`config.mk`:
```
export PLATFORM = asap7
export DESIGN_NAME = adc_capture_ctrl_flat
export DESIGN_NICKNAME = d
export VERILOG_FILES = /design/src/rtl/adc_capture_pkg.sv /design/src/rtl/adc_capture_ctrl_if.sv /design/src/rtl/adc_capture_decim.sv /design/src/rtl/adc_capture_ctrl.sv /design/src/flat_wrapper.sv
export SDC_FILE = /design/constraint.sdc
export NUM_CORES = 1
export LEC_CHECK = 0
export BUFFER_PORTS_ARGS = -buffer_cell BUFx2_ASAP7_75t_R
export CAP_MARGIN = 0
export CORE_MARGIN = 0.75
export CORE_UTILIZATION = 45
export CORNER = WC
export DETAILED_ROUTE_END_ITERATION = 6
export GPL_ROUTABILITY_DRIVEN = 0
export PLACE_DENSITY = 0.69
export SYNTH_ARGS = -nofsm -noshare
export SYNTH_HDL_FRONTEND = slang
export SYNTH_HIERARCHICAL = 1
export SYNTH_MINIMUM_KEEP_SIZE = 0
export SYNTH_SLANG_ARGS = --single-unit
```
`constraint.sdc`:
```
# times in ps, capacitances in fF
create_clock -name clk -period 1300 [get_ports clk]
set_input_delay 130 -clock clk [delete_from_list [all_inputs] [get_ports clk]]
set_output_delay 130 -clock clk [all_outputs]
set_load 1 [all_outputs]
```
`src/rtl/adc_capture_pkg.sv`:
```
// Shared types and constants for the ADC capture controller slice.
package adc_capture_pkg;

    localparam int DATA_W     = 16;
    localparam int CNT_W_DEF  = 24;
    localparam int DROP_W_DEF = 16;
    localparam int DECIM_W    = 8;

    typedef enum logic [1:0] {
        IDLE    = 2'd0,
        ARMED   = 2'd1,
        CAPTURE = 2'd2
    } cap_state_t;

endpackage

```
`src/rtl/adc_capture_ctrl_if.sv`:
```
// FIFO write port between the capture controller (master) and the ADC sample FIFO (slave).
interface adc_capture_ctrl_if;

    logic [2*adc_capture_pkg::DATA_W-1:0] fifo_din;
    logic                                 fifo_wr_en;
    logic                                 fifo_prog_full;
    logic                                 fifo_busy;

    modport master (
        output fifo_din,
        output fifo_wr_en,
        input  fifo_prog_full,
        input  fifo_busy
    );

    modport slave (
        input  fifo_din,
        input  fifo_wr_en,
        output fifo_prog_full,
        output fifo_busy
    );

endinterface

```
`src/rtl/adc_capture_decim.sv`:
```
// Decimation phase counter: keeps one candidate sample out of every decim+1.
module adc_capture_decim
    import adc_capture_pkg::*;
(
    input  logic               clk,
    input  logic               reset_n,
    input  logic               clear,
    input  logic               candidate,
    input  logic [DECIM_W-1:0] decim,
    output logic               keep
);

    logic [DECIM_W-1:0] phase_q;

    // Phase wraps after reaching decim, so phase 0 marks the kept candidate.
    always_ff @(posedge clk or negedge reset_n) begin
        if (!reset_n) begin
            phase_q <= '0;
        end else if (clear) begin
            phase_q <= '0;
        end else if (candidate) begin
            if (phase_q >= decim) begin
                phase_q <= '0;
            end else begin
                phase_q <= phase_q + DECIM_W'(1);
            end
        end
    end

    assign keep = candidate && (phase_q == '0);

endmodule

```
`src/rtl/adc_capture_ctrl.sv`:
```
// ADC capture controller: writes a programmed number of decimated sample words into the FIFO.
// Optional ramp test pattern on fifo_din when ADC_CAPTURE_TESTPAT_EN is defined.
module adc_capture_ctrl
    import adc_capture_pkg::*;
#(
    parameter int CNT_W  = CNT_W_DEF,
    parameter int DROP_W = DROP_W_DEF
) (
    input  logic               clk,
    input  logic               reset_n,
    input  logic               start,
    input  logic               abort,
    input  logic [CNT_W-1:0]   capture_len,
    input  logic [DECIM_W-1:0] decim,
    input  logic               adc_rdy,
    input  logic               adc_valid,
    input  logic [DATA_W-1:0]  adc_data_1,
    input  logic [DATA_W-1:0]  adc_data_2,
`ifdef ADC_CAPTURE_TESTPAT_EN
    input  logic               testpat,
`endif
    adc_capture_ctrl_if.master fifo,
    output logic               busy,
    output logic               done,
    output logic               overflow,
    output logic [DROP_W-1:0]  drop_count,
    output logic [CNT_W-1:0]   wr_count
);

    cap_state_t state_q;
    cap_state_t state_d;

    logic [CNT_W-1:0]    len_q;
    logic [DECIM_W-1:0]  decim_q;
    logic [CNT_W-1:0]    wr_count_inc;
    logic [2*DATA_W-1:0] din_sel;

    logic start_acc;
    logic arm_go;
    logic rdy_lost;
    logic candidate;
    logic keep;
    logic do_write;
    logic do_drop;
    logic last_write;

    // Abort overrides every other event, including a start in the same cycle.
    assign start_acc  = (state_q == IDLE) && start && !abort;
    assign arm_go     = (state_q == ARMED) && !abort && adc_rdy && adc_valid && !fifo.fifo_busy;
    assign rdy_lost   = (state_q == CAPTURE) && !abort && !adc_rdy;
    assign candidate  = arm_go || ((state_q == CAPTURE) && !abort && adc_rdy && adc_valid);

    assign do_write     = keep && !fifo.fifo_prog_full && !fifo.fifo_busy;
    assign do_drop      = keep && !do_write;
    assign wr_count_inc = wr_count + CNT_W'(1);
    assign last_write   = do_write && (len_q != '0) && (wr_count_inc == len_q);

    assign busy = (state_q != IDLE);

    adc_capture_decim u_decim (
        .clk       (clk),
        .reset_n   (reset_n),
        .clear     (state_q == IDLE),
        .candidate (candidate),
        .decim     (decim_q),
        .keep      (keep)
    );

    always_ff @(posedge clk or negedge reset_n) begin
        if (!reset_n) begin
            state_q <= IDLE;
        end else begin
            state_q <= state_d;
        end
    end

    always_comb begin
        state_d = state_q;
        unique case (state_q)
            IDLE: begin
                if (start_acc) begin
                    state_d = ARMED;
                end
            end
            ARMED: begin
                if (abort) begin
                    state_d = IDLE;
                end else if (arm_go) begin
                    state_d = last_write ? IDLE : CAPTURE;
                end
            end
            CAPTURE: begin
                if (abort || rdy_lost || last_write) begin
                    state_d = IDLE;
                end
            end
            default: state_d = IDLE;
        endcase
    end

`ifdef ADC_CAPTURE_TESTPAT_EN
    logic [DATA_W-1:0] ramp_q;

    // Ramp advances on dropped samples too, so the host sees gaps where drops occurred.
    always_ff @(posedge clk or negedge reset_n) begin
        if (!reset_n) begin
            ramp_q <= '0;
        end else if (start_acc) begin
            ramp_q <= '0;
        end else if (keep) begin
            ramp_q <= ramp_q + DATA_W'(1);
        end
    end

    assign din_sel = testpat ? {ramp_q, ~ramp_q} : {adc_data_1, adc_data_2};
`else
    assign din_sel = {adc_data_1, adc_data_2};
`endif

    // Capture settings and status are latched on the accepted start and held afterwards.
    always_ff @(posedge clk or negedge reset_n) begin
        if (!reset_n) begin
            fifo.fifo_din   <= '0;
            fifo.fifo_wr_en <= 1'b0;
            len_q           <= '0;
            decim_q         <= '0;
            done            <= 1'b0;
            overflow        <= 1'b0;
            drop_count      <= '0;
            wr_count        <= '0;
        end else begin
            fifo.fifo_wr_en <= do_write;
            if (do_write) begin
                fifo.fifo_din <= din_sel;
                wr_count      <= wr_count_inc;
            end
            if (start_acc) begin
                len_q      <= capture_len;
                decim_q    <= decim;
                done       <= 1'b0;
                overflow   <= 1'b0;
                drop_count <= '0;
                wr_count   <= '0;
            end else begin
                if (last_write) begin
                    done <= 1'b1;
                end
                if (do_drop || rdy_lost) begin
                    overflow <= 1'b1;
                end
                if (do_drop && !(&drop_count)) begin
                    drop_count <= drop_count + DROP_W'(1);
                end
            end
        end
    end

endmodule

```
`src/flat_wrapper.sv`:
```
// flat-port wrapper written by rule: the top's interface ports become plain ports
module adc_capture_ctrl_flat import adc_capture_pkg::*;
#(
    parameter int CNT_W  = CNT_W_DEF,
    parameter int DROP_W = DROP_W_DEF
)
  (clk, reset_n, start, abort, capture_len, decim, adc_rdy, adc_valid, adc_data_1, adc_data_2, busy, done, overflow, drop_count, wr_count, fifo_fifo_din, fifo_fifo_wr_en, fifo_fifo_prog_full, fifo_fifo_busy);
  adc_capture_ctrl_if fifo_i ();
  input  logic clk;
  input  logic reset_n;
  input  logic start;
  input  logic abort;
  input  logic [CNT_W-1:0] capture_len;
  input  logic [DECIM_W-1:0] decim;
  input  logic adc_rdy;
  input  logic adc_valid;
  input  logic [DATA_W-1:0] adc_data_1;
  input  logic [DATA_W-1:0] adc_data_2;
  output logic busy;
  output logic done;
  output logic overflow;
  output logic [DROP_W-1:0] drop_count;
  output logic [CNT_W-1:0] wr_count;
  output wire logic [$bits(fifo_i.fifo_din)-1:0] fifo_fifo_din;
  output wire logic [$bits(fifo_i.fifo_wr_en)-1:0] fifo_fifo_wr_en;
  input wire logic [$bits(fifo_i.fifo_prog_full)-1:0] fifo_fifo_prog_full;
  input wire logic [$bits(fifo_i.fifo_busy)-1:0] fifo_fifo_busy;
  assign fifo_fifo_din = fifo_i.fifo_din;
  assign fifo_fifo_wr_en = fifo_i.fifo_wr_en;
  assign fifo_i.fifo_prog_full = fifo_fifo_prog_full;
  assign fifo_i.fifo_busy = fifo_fifo_busy;
  adc_capture_ctrl #(.CNT_W(CNT_W), .DROP_W(DROP_W)) u_core (.clk(clk), .reset_n(reset_n), .start(start), .abort(abort), .capture_len(capture_len), .decim(decim), .adc_rdy(adc_rdy), .adc_valid(adc_valid), .adc_data_1(adc_data_1), .adc_data_2(adc_data_2), .fifo(fifo_i), .busy(busy), .done(done), .overflow(overflow), .drop_count(drop_count), .wr_count(wr_count));
endmodule
```
==> impl_metrics.json <==
{
  "dp.final_hpwl_um": 1410,
  "final_period_minus_worst_setup_slack_ps": 968,
  "regToRegEndpoint": "u_core/done$_DFFE_PN0P_",
  "status": "completed",
  "finalHoldWorstSlack_ps": 36.9,
  "setup_repair_after_global_routing_missed_its_margin": "false",
  "report.final.setup_viol": 0,
  "detail_route.drc_violations": 0,
  "holdCritPathClass": "primary input to register",
  "placementRows": 54,
  "grt_max_degree": 84,
  "die_area_um2": 263,
  "fin_tns_setup_ps": 0,
  "cts.sink_count": 117,
  "wire_length_of_the_first_global_routing_pass_um": 3150,
  "ys_async_sr_fraction": 1.00,
  "detail_route.first_pass.iterations": 3,
  "crit_fanout": 56,
  "nets": 1010,
  "ys_seq_elements": 117,
  "timing.hold.worst_path_depth": 2,
  "place_inst": 1027,
  "viasPerCell": 6.52,
  "syn_avg_cell_area_um2": 0.140,
  "drt-total-wl_um": 1940,
  "finalInstanceArea_um2": 119,
  "clockBufferDepth": 2,
  "post-layout-total-power_uw": 209,
  "m2_length_um": 811,
  "cellLeakagePower_uw": 1.31,
  "placement.cell_area_um2": 113,
  "cts_inserted_buffers": 17,
  "synth_cell_type_count": 38,
  "yosys_warnings": 34,
  "r2r.worst_path.cells": 13,
  "final_cell_count_no_fill": 1059,
  "clock_tree_from_tritoncts": "built",
  "worst_hold_startpoint": "capture_len[12]",
  "port_buffers": 147,
  "dr_total_vias": 6906,
  "cts-resized-gates": 0,
  "cts.htree.levels": 4,
  "fp.coreArea_um2": 214,
  "post_synth_instance_area_um2": 97.3,
  "grt.overflow.total": 0,
  "cts_setup_buffers": 0,
  "finalCritPeriodShare": 0.745,
  "layout-drive-gt1-share": 0.379,
  "clock_pin_slew_on_the_worst_setup_and_hold_paths_ps": 23,
  "cts_root_buf": "BUFx4",
  "synth_sequential_area_ratio": 0.456,
  "timing_hold_violations_final": 0,
  "wire_per_inst_um": 1.83,
  "worst_setup_path_start_kind": "register",
  "p_per_area_nw_per_um2": 1760,
  "ir_worst_vdd_uv": 752,
  "x_dimension_of_the_die_um": 16.2,
  "min_delay_worst_endpoint": "u_core/len_q[12]$_DFFE_PN0P_",
  "dieHeight_um": 16.2,
  "maxSlewViolCount": 0,
  "areaGrowthSynthToFinish_pct": 21.8,
  "ys_dominant_reg_cell": "DFFASRHQNx1",
  "routed-wl-m3_um": 900,
  "end_kind": "register",
  "netlist_instances": 696,
  "detail_route.iter0.violations": 216,
  "r2r-start": "u_core/state_q[0]$_DFFE_PN0P_",
  "clock_skew_ps": 8.40,
  "max_cap_violations": 0,
  "regToRegSetupSlack_ps": 332,
  "holdBufCountCts": 0,
  "track_usage": 0.0916,
  "wl_m4_um": 179,
  "slew-limit-headroom": 0.215,
  "io_pins": 148,
  "arrival_worst_endpoint_ps": 1055,
  "postRouteAntennaNets": 0,
  "diodes": 0,
  "first_global_vias": 6537,
  "path_class": "register to register",
  "worstPathRequired_ps": 1387,
  "clk-insertion-delay-late_ps": 123,
  "initial_utilization": 0.454,
  "fmaxAchievable_mhz": 1030,
  "worst_pin_slew_ps": 251
}
==> cell usage in the layout, fill, tap and decap left out, types with 3 or more instances in the layout <==
master / count
AND5x1: 5
AND2x2: 75
AO21x1: 83
OR3x1: 34
INVx3: 4
OA21x2: 12
BUFx10: 16
XNOR2x1: 3
BUFx2: 150
INVx1: 107
AND4x1: 13
XNOR2x2: 43
NAND2x1: 17
OR2x2: 14
XOR2x2: 6
OA211x2: 13
AND3x1: 20
INVx5: 4
TIEHIx1: 117
OR4x1: 13
NOR3x1: 4
OAI21x1: 10
AOI21x1: 5
DFFASRHQNx1: 117
AO22x1: 3
INVx6: 3
OR5x1: 6
NOR2x1: 28
==> cells in the mapped netlist, types with 3 or more instances <==
master / count / area (um2)
DFFASRHQNx1: 117 / 44.4
INVx1: 108 / 4.72
AO21x1: 83 / 7.26
AND2x2: 75 / 6.56
XNOR2x2: 43 / 6.90
BUFx2: 36 / 2.62
OR3x1: 34 / 2.97
NOR2x1: 28 / 2.45
AND3x1: 20 / 1.75
NAND2x1: 17 / 1.49
OR2x2: 14 / 1.22
AND4x1: 13 / 1.33
OA211x2: 13 / 1.52
OR4x1: 13 / 1.33
OA21x2: 12 / 1.22
OAI21x1: 10 / 1.17
OR5x1: 6 / 0.700
XOR2x2: 6 / 0.962
AND5x1: 5 / 0.583
AOI21x1: 5 / 0.583
BUFx6f: 5 / 0.729
NOR3x1: 4 / 0.642
AO22x1: 3 / 0.394
BUFx3: 3 / 0.262
XNOR2x1: 3 / 0.525
==> report_power, final <==
part / total [uW] / internal (uW) / switching, uW
combinational: 46.3 / 25.0 / 20.3
sequential: 73.4 / 66.4 / 6.77
clock: 88.8 / 48.0 / 40.8
total: 209 / 139 / 67.8
==> through the flow <==
step                setup slack [ps]   util
floorplan                        619      -
detailed placement               314  0.528
global placement                 322  0.528
finish                           332  0.553
CTS                              333  0.553
global route                     293  0.553
==> flip-flops by register name, summed over array words and instances (netlist names) <==
| register | flops |
|---|---|
| u_core/decim_q | 8 |
| u_core/done | 1 |
| u_core/drop_count | 16 |
| u_core/fifo.fifo_din | 32 |
| u_core/fifo.fifo_wr_en | 1 |
| u_core/len_q | 24 |
| u_core/overflow | 1 |
| u_core/state_q | 2 |
| u_core/u_decim/phase_q | 8 |
| u_core/wr_count | 24 |
==> metal layers <==
layer  up-vias  share of wire  global-route usage
M1        2629              -                   -
M2        3831           0.42               0.226
M3         378           0.46               0.173
M4          68          0.092              0.0316
M5           0          0.027              0.0220
M6           0              0                   0
M7           -              0                   0
==> layout make-up <==
class / instances / area [um2]
Multi-Input combinational cell: 425 / 44.5
Sequential cell: 117 / 44.4
Clock buffer: 17 / 3.37
Timing Repair Buffer: 152 / 11.1
Clock inverter: 15 / 2.13
Fill cell: 1218 / 95.6
Tap cell: 108 / 3.15
Tie cell: 117 / 5.12
Inverter: 108 / 4.74
==> cell families (layout without fill, tap and decap cells) <==
| kind of cell | after synthesis | count (layout) | synth area share |
|---|---|---|---|
| AND/OR/NAND/NOR | 236 | 236 | 0.230 |
| buffers and inverters | 152 | 292 | 0.0857 |
| AO/OA/AOI/OAI | 136 | 136 | 0.141 |
| flip-flops | 117 | 117 | 0.456 |
| XOR/XNOR | 52 | 52 | 0.0862 |
| other | 2 | 117 | 0.000899 |
| adder cells (fa/ha/maj) | 1 | 1 | 0.00135 |
==> worst max-delay path by stage <==
stage | from | endpoint | cells after the start
after CTS | u_core/state_q[0]$_DFFE_PN0P_ | u_core/done$_DFFE_PN0P_ | 13
after global placement | fifo_fifo_busy | u_core/done$_DFFE_PN0P_ | 14
final | u_core/state_q[0]$_DFFE_PN0P_ | u_core/done$_DFFE_PN0P_ | 13
after global routing | u_core/state_q[0]$_DFFE_PN0P_ | u_core/done$_DFFE_PN0P_ | 13
after detailed placement | fifo_fifo_busy | u_core/done$_DFFE_PN0P_ | 14
after floorplan | u_core/state_q[0]$_DFFE_PN0P_ | u_core/done$_DFFE_PN0P_ | 12
==> critical path: stages (launching register included) <==
cell	delay [ps]
DFFASRHQNx1	115
INVx1	36
AND3x1	42
AO21x1	24
AND4x1	59
AND4x1	63
INVx1	23
OR3x1	43
BUFx3	86
INVx2	163
AND5x1	95
AND5x1	65
AND5x2	63
AO21x2	32
(Power assumes the default switching activity.)
